==> config.mk <==
export PLATFORM = ihp-sg13g2
export DESIGN_NAME = buffer_ram_wr_arbiter_flat
export DESIGN_NICKNAME = d
export VERILOG_FILES = /design/src/rtl/buffer_ram_wr_arbiter_if.sv /design/src/rtl/buffer_ram_wr_arbiter.sv /design/src/flat_wrapper.sv
export SDC_FILE = /design/constraint.sdc
export NUM_CORES = 1
export LEC_CHECK = 0
export ABC_AREA = 1
export BUFFER_PORTS_ARGS = -buffer_cell sg13g2_buf_4
export CORE_ASPECT_RATIO = 1.5
export CORE_MARGIN = 20
export CORE_UTILIZATION = 55
export DETAILED_ROUTE_END_ITERATION = 10
export PLACE_DENSITY_LB_ADDON = 0.15
export SLEW_MARGIN = 20
export SYNTH_ARGS = -nofsm -noshare
export SYNTH_HDL_FRONTEND = slang
export SYNTH_SLANG_ARGS = --single-unit
==> constraint.sdc <==
create_clock -name clk -period 4.3 [get_ports clk]
set_input_delay 0.86 -clock clk [delete_from_list [all_inputs] [get_ports clk]]
set_output_delay 0.86 -clock clk [all_outputs]
set_load 0.02 [all_outputs]
==> src/rtl/buffer_ram_wr_arbiter_if.sv <==
// Write-side bus of the frame buffer arbiter: capture stream, clear control,
// status flags and the RAM write port.
interface buffer_ram_wr_arbiter_if #(
  parameter int unsigned AW = 17,
  parameter int unsigned DW = 16
);
  logic          cap_valid;
  logic          cap_sof;
  logic [DW-1:0] cap_data;
  logic          cap_ready;
  logic          clr_start;
  logic [DW-1:0] clr_color;
  logic          clr_busy;
  logic          clr_done;
  logic          frame_done;
  logic          drop_err;
  logic [AW-1:0] mem_addr;
  logic [DW-1:0] mem_data;
  logic          mem_we;

  // master: requesters and RAM observer; slave: the arbiter itself
  modport master (
    output cap_valid, cap_sof, cap_data, clr_start, clr_color,
    input  cap_ready, clr_busy, clr_done, frame_done, drop_err,
           mem_addr, mem_data, mem_we
  );

  modport slave (
    input  cap_valid, cap_sof, cap_data, clr_start, clr_color,
    output cap_ready, clr_busy, clr_done, frame_done, drop_err,
           mem_addr, mem_data, mem_we
  );
endinterface

==> src/rtl/buffer_ram_wr_arbiter.sv <==
// Write-port arbiter for the 320x240 RGB565 frame buffer: camera capture
// has priority, a frame-clear engine fills the buffer with one colour.
module buffer_ram_wr_arbiter #(
  parameter int unsigned AW   = 17,
  parameter int unsigned DW   = 16,
  parameter int unsigned NPIX = 76800
) (
  input  logic                   clk,
  input  logic                   rst,
  buffer_ram_wr_arbiter_if.slave bus
);

  localparam logic [AW-1:0] LAST = AW'(NPIX - 1);

  typedef enum logic [1:0] {IDLE, CAPTURE, CLEAR} state_t;

  state_t        state;
  logic [AW-1:0] cap_addr;
  logic [AW-1:0] clr_addr;
  logic          pending;
  logic [DW-1:0] fill;
  logic          clr_last;
  logic          accept;

  assign accept = bus.cap_valid && bus.cap_ready;

  always_ff @(posedge clk) begin
    if (rst) begin
      state          <= IDLE;
      cap_addr       <= '0;
      clr_addr       <= '0;
      pending        <= 1'b0;
      fill           <= '0;
      clr_last       <= 1'b0;
      bus.cap_ready  <= 1'b0;
      bus.clr_busy   <= 1'b0;
      bus.clr_done   <= 1'b0;
      bus.frame_done <= 1'b0;
      bus.drop_err   <= 1'b0;
      bus.mem_addr   <= '0;
      bus.mem_data   <= '0;
      bus.mem_we     <= 1'b0;
    end else begin
      bus.mem_we     <= 1'b0;
      bus.mem_addr   <= '0;
      bus.frame_done <= 1'b0;
      bus.clr_busy   <= 1'b0;
      bus.cap_ready  <= 1'b1;
      bus.clr_done   <= clr_last;
      clr_last       <= 1'b0;

      case (state)
        IDLE: begin
          if (accept && bus.cap_sof) begin
            bus.mem_we   <= 1'b1;
            bus.mem_data <= bus.cap_data;
            cap_addr     <= AW'(1);
            state        <= CAPTURE;
            if (bus.clr_start) begin
              pending <= 1'b1;
              fill    <= bus.clr_color;
            end
          end else if (pending || bus.clr_start) begin
            // non-sof pixels seen here are simply discarded
            state         <= CLEAR;
            pending       <= 1'b0;
            clr_addr      <= '0;
            bus.cap_ready <= 1'b0;
            if (bus.clr_start) fill <= bus.clr_color;
          end
        end

        CAPTURE: begin
          if (bus.clr_start) begin
            pending <= 1'b1;
            fill    <= bus.clr_color;
          end
          if (accept) begin
            bus.mem_we   <= 1'b1;
            bus.mem_data <= bus.cap_data;
            if (bus.cap_sof) begin
              cap_addr <= AW'(1);
            end else begin
              bus.mem_addr <= cap_addr;
              if (cap_addr == LAST) begin
                bus.frame_done <= 1'b1;
                cap_addr       <= '0;
                state          <= IDLE;
              end else begin
                cap_addr <= cap_addr + AW'(1);
              end
            end
          end
        end

        CLEAR: begin
          bus.mem_we   <= 1'b1;
          bus.mem_addr <= clr_addr;
          bus.mem_data <= fill;
          bus.clr_busy <= 1'b1;
          if (bus.cap_valid) bus.drop_err <= 1'b1;
          // clr_done follows one cycle behind the last write
          if (clr_addr == LAST) begin
            clr_addr <= '0;
            clr_last <= 1'b1;
            state    <= IDLE;
          end else begin
            clr_addr      <= clr_addr + AW'(1);
            bus.cap_ready <= 1'b0;
          end
        end

        default: state <= IDLE;
      endcase
    end
  end

endmodule

==> src/flat_wrapper.sv <==
// flat-port wrapper written by rule: the top's interface ports become plain ports
module buffer_ram_wr_arbiter_flat 
#(
  parameter int unsigned AW   = 17,
  parameter int unsigned DW   = 16,
  parameter int unsigned NPIX = 76800
)
  (clk, rst, bus_cap_valid, bus_cap_sof, bus_cap_data, bus_clr_start, bus_clr_color, bus_cap_ready, bus_clr_busy, bus_clr_done, bus_frame_done, bus_drop_err, bus_mem_addr, bus_mem_data, bus_mem_we);
  buffer_ram_wr_arbiter_if #(.AW(AW), .DW(DW)) bus_i ();
  input  logic clk;
  input  logic rst;
  input wire logic [$bits(bus_i.cap_valid)-1:0] bus_cap_valid;
  input wire logic [$bits(bus_i.cap_sof)-1:0] bus_cap_sof;
  input wire logic [$bits(bus_i.cap_data)-1:0] bus_cap_data;
  input wire logic [$bits(bus_i.clr_start)-1:0] bus_clr_start;
  input wire logic [$bits(bus_i.clr_color)-1:0] bus_clr_color;
  output wire logic [$bits(bus_i.cap_ready)-1:0] bus_cap_ready;
  output wire logic [$bits(bus_i.clr_busy)-1:0] bus_clr_busy;
  output wire logic [$bits(bus_i.clr_done)-1:0] bus_clr_done;
  output wire logic [$bits(bus_i.frame_done)-1:0] bus_frame_done;
  output wire logic [$bits(bus_i.drop_err)-1:0] bus_drop_err;
  output wire logic [$bits(bus_i.mem_addr)-1:0] bus_mem_addr;
  output wire logic [$bits(bus_i.mem_data)-1:0] bus_mem_data;
  output wire logic [$bits(bus_i.mem_we)-1:0] bus_mem_we;
  assign bus_i.cap_valid = bus_cap_valid;
  assign bus_i.cap_sof = bus_cap_sof;
  assign bus_i.cap_data = bus_cap_data;
  assign bus_i.clr_start = bus_clr_start;
  assign bus_i.clr_color = bus_clr_color;
  assign bus_cap_ready = bus_i.cap_ready;
  assign bus_clr_busy = bus_i.clr_busy;
  assign bus_clr_done = bus_i.clr_done;
  assign bus_frame_done = bus_i.frame_done;
  assign bus_drop_err = bus_i.drop_err;
  assign bus_mem_addr = bus_i.mem_addr;
  assign bus_mem_data = bus_i.mem_data;
  assign bus_mem_we = bus_i.mem_we;
  buffer_ram_wr_arbiter #(.AW(AW), .DW(DW), .NPIX(NPIX)) u_core (.clk(clk), .rst(rst), .bus(bus_i));
endmodule
**Word level (Yosys, flattened, before mapping)**

Cells that the tools add are included.

- Reductions and logical operators: 15
- Order comparisons: 0
- $mul: 0
- Eq/ne operators: 12
- Multiplexer cells: 39
- Shift operators: 0
- Divide/modulo/power cells: 0
- Bitwise logic cells: 3
- Add/subtract/negate cells: 2

Operators by type and width:

| kind | count |
|---|---|
| $mux 17 | 9 |
| $pmux 17 s2 | 3 |
| $mux 16 | 5 |
| $pmux 16 s3 | 1 |
| $add 17x1->17 const B | 2 |
| $eq 17x17->1 const B | 2 |
| $pmux 16 s2 | 1 |
| $mux 2 | 6 |
| $mux 1 | 10 |
| $ne 2x1->1 const B | 5 |
| $reduce_and 3->1 | 3 |
| $pmux 2 s3 | 1 |
| $reduce_and 5->1 | 1 |
| $ne 2x2->1 const B | 2 |
| $pmux 1 s2 | 2 |
| $reduce_and 2->1 | 2 |
| $reduce_bool 2->1 | 2 |
| $reduce_or 4->1 | 1 |
| $ne 3x1->1 const B | 1 |
| $not 1->1 | 3 |
| $pmux 1 s3 | 1 |
| $reduce_bool 3->1 | 1 |
| $eq 2x1->1 const B | 1 |
| $eq 2x2->1 const B | 1 |
| other kinds (4) | 5 |

- Output and inout port bits: 39
- Bits in latches: 0
- Flip-flop bits (word level): 93
- Word-level logic and storage cells: 85
- Input bits: 37
- Bits in writable memories: 0
- ROM bits: 0
- Memories kept: 0

**Logic depth before layout (Yosys ltp)**

Gate-level depths: netlist of the first run.

- Depth in word-level cells: 5
- Mapped depth: 11

**Worst setup path before layout of the first run**

OpenSTA, ideal clock, no wires.

- Path kind: input port to flip-flop
- Start: input port bus_cap_valid
- End: register, netlist name u_core.bus.mem_data[10]
- Data arrival time: 1.601 ns
- Path slack: 2.575 ns
- Cell stages on the path: 9
- Required time: 4.176 ns
- Setup time: 0.124 ns
- Buffers on the path: 1
- Path through: inv_1 -> nor3_1 -> nand2_1 -> nand2_1 -> nor2_1 -> inv_1 -> buf_1 -> o21ai_1 -> a21oi_1

- Cells in the longest elaborated chain, start to end: 4

Ends and longest elaborated chain:

| item | RTL line | RTL |
|---|---|---|
| start, declared | flat_wrapper.sv:12 | `input wire logic [$bits(bus_i.cap_valid)-1:0] bus_cap_valid;` |
| $logic_and 1x1->1 * | buffer_ram_wr_arbiter.sv:25 | `assign accept = bus.cap_valid && bus.cap_ready;` |
| $logic_and 1x1->1 | buffer_ram_wr_arbiter.sv:54 | `if (accept && bus.cap_sof) begin` |
| $ne 2x1->1 (no line) | -- |  |
| $reduce_and 3->1 (no line) * | -- |  |

Mark *: on every way between the ends. The rest lies on a longest branch, timed or not.
A chain may end at the register's enable or synchronous reset.

**Final worst setup path of the first run**

- Start: input port bus_cap_valid
- End: register u_core.cap_addr[10]

- Cells in the longest elaborated chain, start to end: 4

Ends and longest elaborated chain:

| item | RTL line | RTL |
|---|---|---|
| $logic_and 1x1->1 * | buffer_ram_wr_arbiter.sv:25 |  |
| $logic_and 1x1->1 | buffer_ram_wr_arbiter.sv:54 |  |
| $ne 2x1->1 (no line) | -- |  |
| $reduce_and 3->1 (no line) * | -- |  |
| end signal, assigned | buffer_ram_wr_arbiter.sv:90 | `cap_addr <= cap_addr + AW'(1);` |
| end, declared | buffer_ram_wr_arbiter.sv:18 | `logic [AW-1:0] cap_addr;` |

Marked as above.

==> out/metrics.cfg, run 1 <==
[power_and_ir_drop]
internal_power_w=0.001823
p_sw_w=0.0003451
vdd_drop_max_uv=4501
seq_power_share_pct=56.3
post-layout-total-power_w=0.002168
swShare_pct=15.92
power-per-cell-area_nw_per_um2=205.0
leakage_nw=283.1
clkPwrFrac_pct=37.5
combPwrFrac_pct=6.2

[cells_and_area]
finalNetCount=743
n_fill_cell=647
layout-drive-gt1-share_pct=14.43
multiInputGateArea_sq_um=2827
diodes=0
area_delta_synth_final_pct=32.12
final_util_pct=75.18
register_area_sq_um=4556

[timing]
setup_viol=0
worst_pin_slew_ns=0.3582
drv_slew=0
max_slew_margin_pct=85.71
worst_slack_ns=2.429
rsz0062_at_grt=false
fmax_mhz=534.5
hold_viol_final=0
period_needed_ns=1.871
fin_tns_setup_ns=0
drv_fanout=1
fin_skew_ns=0.007569
min_period_over_period_pct=43.51

[die]
fp.dieH_microns=187.7
taps=0
die_width_microns=138.5
core_area_sq_um=14070
io_pins=76
die_area_sq_um=26000
start_util_pct=56.90
num_rows=38

[placed_design]
gp_congestion=0.5715
hpwl_mm=11.93
io_buffers=75
place_ws_ns=2.172

[run_status]
status=finished, violations left
violations=max-fanout violations

[route]
metal2Wirelength_mm=8.426
vias=3842
routedWlPerCell_microns=21.27
drc=0
wl_metal4_microns=677
wl_metal3_mm=5.934
viasPerCell=5.434
wirelength_mm=15.04
ant_nets=0
detailedRoute.firstPassIterationCount=4
first_iter_violations=185

[clock_network]
hold_buffers=0
ctsResizeCount=0
cts_sinks=93
clock-root-buffer=buf_8
htree_levels=4
insertion_delay_ns=0.30
cts_buffers=17
cts_setup_buffers=0
clk_pin_slew_ns=0.03
clockBufferDepth=2
cts_tree=built

[global_routing]
grt_max_degree=17
overflow=0
grt_pass1_wl_mm=24.12
grt_usage_pct=8.180
antenna_found_initial=0
grt_pass1_vias=3779

[worst_setup_path]
critPathMaxFanout=8
critPathSlowestCell=buf_1
path_cells=buf_4, inv_1, nor3_1, nand2_1, nand2_1, buf_1, inv_1, buf_1, a21oi_1, nor3_1
worst_ep_arrival_time_ns=2.05
crit_required_ns=4.47
path_class=in2reg
crit_start=bus_cap_valid
crit_path_end_kind=flip-flop
cpPeakStageDelay_ns=0.19
worstReg2RegStart=u_core.cap_addr[0]
critPathLaunchType=primary input

[logic_synthesis]
synth-seq-cells=93
netlist_instances=513
synth_area_sq_um=8003
ys_types=23
avgSynthCellArea_sq_um=15.60
yosys_warnings=1
yosysSeqAreaShare_pct=56.93

[worst_hold_path]
hold_start=u_core.clr_last
hold_path.class=reg2reg

[job]
max_cap_violations=0

## critical path, delay by kind of cell
kind	cells	cell delay, ns
AO/OA/AOI/OAI	1	0.11
buffers and inverters	5	0.65
AND/OR/NAND/NOR	4	0.41
## cell usage after synthesis
| cell | n | share of area [%] |
|---|---|---|
| nand3_1 | 16 | 1.8 |
| nor3_1 | 16 | 1.8 |
| inv_1 | 73 | 5.0 |
| inv_4 | 1 | 0.14 |
| a22oi_1 | 16 | 2.2 |
| a21oi_1 | 82 | 9.3 |
| nor3_2 | 5 | 1.0 |
| nand4_1 | 6 | 0.82 |
| and3_1 | 1 | 0.16 |
| nand2_1 | 56 | 5.1 |
| a221oi_1 | 9 | 1.6 |
| tiehi | 1 | 0.091 |
| nand2b_1 | 5 | 0.57 |
| nor4_1 | 2 | 0.27 |
| nand2_2 | 3 | 0.41 |
| buf_1 | 27 | 2.4 |
| nor2_1 | 52 | 4.7 |
| buf_2 | 1 | 0.11 |
| a21oi_2 | 1 | 0.18 |
| dfrbpq_1 | 93 | 57 |
| nor2b_1 | 6 | 0.68 |
| o21ai_1 | 40 | 4.5 |
| a21o_1 | 1 | 0.16 |
## logic make-up (layout without fill, tap and decap cells)
group | Yosys count | in the layout | synth area share, %
buffers and inverters | 102 | 204 | 7.663
other | 1 | 93 | 0.09069
DFF | 93 | 93 | 56.93
AOI/OAI and AO/OA | 149 | 149 | 17.97
and+or+nand+nor | 168 | 168 | 17.34
## layer usage
layer	GRT usage (%)	vias to the layer above	share of wire, %
Metal1	-	2080	-
Metal2	22.38	1643	56
Metal3	11.48	119	39
Metal4	0.2116	0	4.5
Metal5	0	-	0
## power by group through the flow
stage	registers, W	clock network (W)	logic, W
floorplan	0.00124	0	0.0000632
global route	0.00122	0.000859	0.000148
detailed placement	0.00123	0	0.000132
finish	0.00122	0.000812	0.000134
global placement	0.00123	0	0.000128
CTS	0.00122	0.000826	0.000133
## layout by cell type, fill, tap and decap left out, drive strengths merged, types with 2 or more instances in the layout
master / instances
buf: 127
dfrbpq: 93
tiehi: 93
a21oi: 83
inv: 77
nand2: 59
nor2: 52
o21ai: 40
nor3: 21
nand3: 16
a22oi: 16
a221oi: 9
nand4: 6
nor2b: 6
nand2b: 5
nor4: 2
## flip-flops by register name (all words and copies together), names as in the netlist
| register | flops |
|---|---|
| u_core.fill | 16 |
| u_core.bus.cap_ready | 1 |
| u_core.pending | 1 |
| u_core.cap_addr | 17 |
| u_core.bus.mem_addr | 17 |
| u_core.clr_last | 1 |
| u_core.bus.drop_err | 1 |
| u_core.bus.frame_done | 1 |
| u_core.bus.mem_we | 1 |
| u_core.bus.clr_busy | 1 |
| u_core.bus.clr_done | 1 |
| u_core.bus.mem_data | 16 |
| u_core.state | 2 |
| u_core.clr_addr | 17 |
## worst paths after layout
kind,end,slack [ns],cells after the start
hold reg to reg,u_core.bus.clr_done,0.27,1
setup / recovery,u_core.cap_addr[10],2.43,10
setup reg to reg,u_core.cap_addr[16],2.46,10
hold / removal,u_core.bus.clr_done,0.27,1
## per-stage QoR
stage                     instance area (sq um)  hold slack, ns  cells
after global placement                     9809          0.2536    687
after CTS                                 10570          0.2759    707
after floorplan                            8671          0.2464    605
final                                     10570          0.2750    707
after detailed placement                   9809          0.2667    687
after global routing                      10570          0.2821    707
## cell type report
cell class	instances	area share [%]
clock buffers	17	7.086
clock inverters	3	0.1544
inverters	74	3.861
multi-input cells	317	26.73
flip-flops and latches	93	43.09
tie cells	93	6.383
repair buffers	110	12.70
(Power assumes the default switching activity.)
==> run 2: changes to the inputs <==
--- a/config.mk
+++ b/config.mk
@@ -9,7 +9,7 @@
 export BUFFER_PORTS_ARGS = -buffer_cell sg13g2_buf_4
 export CORE_ASPECT_RATIO = 1.5
 export CORE_MARGIN = 20
-export CORE_UTILIZATION = 55
+export CORE_UTILIZATION = 51
 export DETAILED_ROUTE_END_ITERATION = 10
 export PLACE_DENSITY_LB_ADDON = 0.15
 export SLEW_MARGIN = 20
==> constraint.sdc (replaced) <==
create_clock -name clk -period 1.6 [get_ports clk]
set_input_delay 0.32 -clock clk [delete_from_list [all_inputs] [get_ports clk]]
set_output_delay 0.32 -clock clk [all_outputs]
set_load 0.02 [all_outputs]
==> run 2 against run 1 <==
Compared with the run above:
- the flow still finishes with violations (max-fanout violations)
- setup slack lost 2.4 ns
- final area grew 2.8%
- clock skew shrank 0.0040 ns
- die area grew 5.8%
- clock power grew to 2.7 times the previous value
- clock-buffer cell count is the same
- utilization shrank 2.7 points
- sequential power grew to 2.7 times the previous value
- critical path type is now reg2reg
==> out/metrics.cfg, run 2 (same netlist as run 1, synthesis figures left out) <==
[run_status]
status=finished, violations left
violations=max-fanout violations

[route]
vias=3976  ; +3.5%
drc=0  ; unchanged
routedWlPerCell_microns=20.75  ; -2.5%
first_iter_violations=207  ; +12%
ant_nets=0  ; unchanged
viasPerCell=5.373  ; -1.1%
wirelength_mm=15.35  ; +2.1%
detailedRoute.firstPassIterationCount=4  ; unchanged

[die]
num_rows=39  ; +2.6%
die_width_microns=142.3  ; +2.7%
start_util_pct=53.35  ; -3.6 points
taps=0  ; unchanged
die_area_sq_um=27520  ; +5.8%
io_pins=76  ; unchanged
fp.dieH_microns=193.4  ; +3.0%
core_area_sq_um=15000  ; +6.7%

[power_and_ir_drop]
leakage_nw=325.7  ; +15%
power-per-cell-area_nw_per_um2=535.9  ; +160%
vdd_drop_max_uv=11680  ; +160%

[timing]
worst_slack_ns=0.0008489  ; -2.428 ns
period_needed_ns=1.599
max_slew_margin_pct=90.21  ; +4.5 points
fmax_mhz=625.3
fin_tns_setup_ns=0  ; unchanged
drv_fanout=1  ; unchanged
fin_skew_ns=0.003593  ; -0.003976 ns
min_period_over_period_pct=99.95
hold_viol_final=0  ; unchanged
worst_pin_slew_ns=0.2455  ; -0.1127 ns
drv_slew=0  ; unchanged
setup_viol=0  ; unchanged
rsz0062_at_grt=true

[cells_and_area]
layout-drive-gt1-share_pct=16.22  ; +1.8 points
stdcell_count=740  ; +4.7%
diodes=0  ; unchanged
area_delta_synth_final_pct=35.84
final_common_cell=tiehi
finalNetCount=776  ; +4.4%
reg_top3=u_core.bus.mem_addr x17, u_core.cap_addr x17, u_core.clr_addr x17
layout_common_cells=tiehi, dfrbpq_1, a21oi_1

[worst_setup_path]
critPathSlowestCell=nand4_1
crit_path_end_kind=flip-flop
crit_required_ns=1.77  ; -2.70 ns
path_common_cell=nor3_2
cpPeakStageDelay_ns=0.21  ; +0.02 ns
critPathLaunchType=flip-flop
path_cells=nand2_2, nor3_2, nand4_1, buf_2, nor3_2, nand4_1, nor3_2, nand3_1, buf_1, nand3_1, a21oi_1
worst_ep_arrival_time_ns=1.77  ; -0.28 ns
critPathMaxFanout=4  ; -4
path_class=reg2reg

[clock_network]
insertion_delay_ns=0.30  ; about the same
clock-root-buffer=buf_8
htree_levels=4  ; unchanged
cts_sinks=93  ; unchanged
clk_pin_slew_ns=0.03  ; about the same
clockBufferDepth=2  ; unchanged
cts_tree=built
cts_buffers=17  ; unchanged

[global_routing]
grt_usage_pct=7.794  ; -0.39 points
grt_pass1_vias=3823  ; +1.2%
overflow=0  ; unchanged
antenna_found_initial=0  ; unchanged
grt_pass1_wl_mm=23.94  ; -0.75%
grt_max_degree=17  ; unchanged

[placed_design]
place_ws_ns=0.03880  ; -2.133 ns
gp_congestion=0.5687  ; -0.49%
hpwl_mm=11.95  ; +0.19%
dp.cells=708  ; +3.1%
io_buffers=75  ; unchanged

[job]
max_cap_violations=0  ; unchanged

[worst_hold_path]
hold_path.class=in2reg

run 2: changes by cell type in the layout (fill, tap and decap cells not counted), sizes merged:
| cell | delta |
|---|---|
| buf | +33 |
run 2: where the power goes:
group,internal [W],switching (W)
registers,0.00325,0.0000284
clock network,0.00150,0.000669
logic,0.000154,0.000219
run 2: worst max-delay path, delay by kind of cell (launching register included):
family	cells	cell delay, ns
flops	1	0.20
buf+inv	2	0.21
simple gates	8	0.98
compound gates	1	0.06
run 2: final cells by class:
class | count | area, sq um
Multi-Input combinational cell | 317 | 2845
Fill cell | 707 | 4130
Clock inverter | 3 | 16.33
Inverter | 74 | 413.7
Sequential cell | 93 | 4563
Clock buffer | 17 | 749.3
Tie cell | 93 | 675.0
Timing Repair Buffer | 143 | 1609
run 2: path summary, 6_finish.rpt:
path                      startpoint                  end  slack (ns)  cells past startpoint
setup / recovery  u_core.cap_addr[0]  u_core.cap_addr[15]      0.0008                     11
hold / removal                   rst   u_core.clr_addr[1]        0.19                      2
setup reg to reg  u_core.cap_addr[0]  u_core.cap_addr[15]      0.0008                     11
hold reg to reg      u_core.clr_last  u_core.bus.clr_done        0.26                      1
run 2: timing repair:
action / in CTS / in global routing
endpoints found under the setup margin: 0 / 11
setup buffers: 0 / 12
endpoints found under the hold margin: 0 / 0
hold buffers: 0 / 0
resized for setup: 0 / 12
run 2: stage by stage:
step / cell area, sq um / total power [W] / hold WS [ns] / util [%]
2_1_floorplan: 8671 / 0.003497 / 0.2464 / -
6_report: 10870 / 0.005826 / 0.1948 / 72.47
3_3_place_gp: 9985 / 0.003670 / 0.2558 / 66.56
4_1_cts: 10750 / 0.005865 / 0.1809 / 71.66
5_1_grt: 10870 / 0.005989 / 0.1873 / 72.47
3_5_place_dp: 9985 / 0.003679 / 0.2567 / 66.56
run 2: metal layers:
| metal | track usage, % | wire length (microns) | up-vias |
|---|---|---|---|
| Metal1 | - | - | 2144 |
| Metal2 | 20.94 | 8196 | 1686 |
| Metal3 | 11.13 | 6285 | 144 |
| Metal4 | 0.3061 | 871 | 2 |
| Metal5 | 0 | 2 | - |
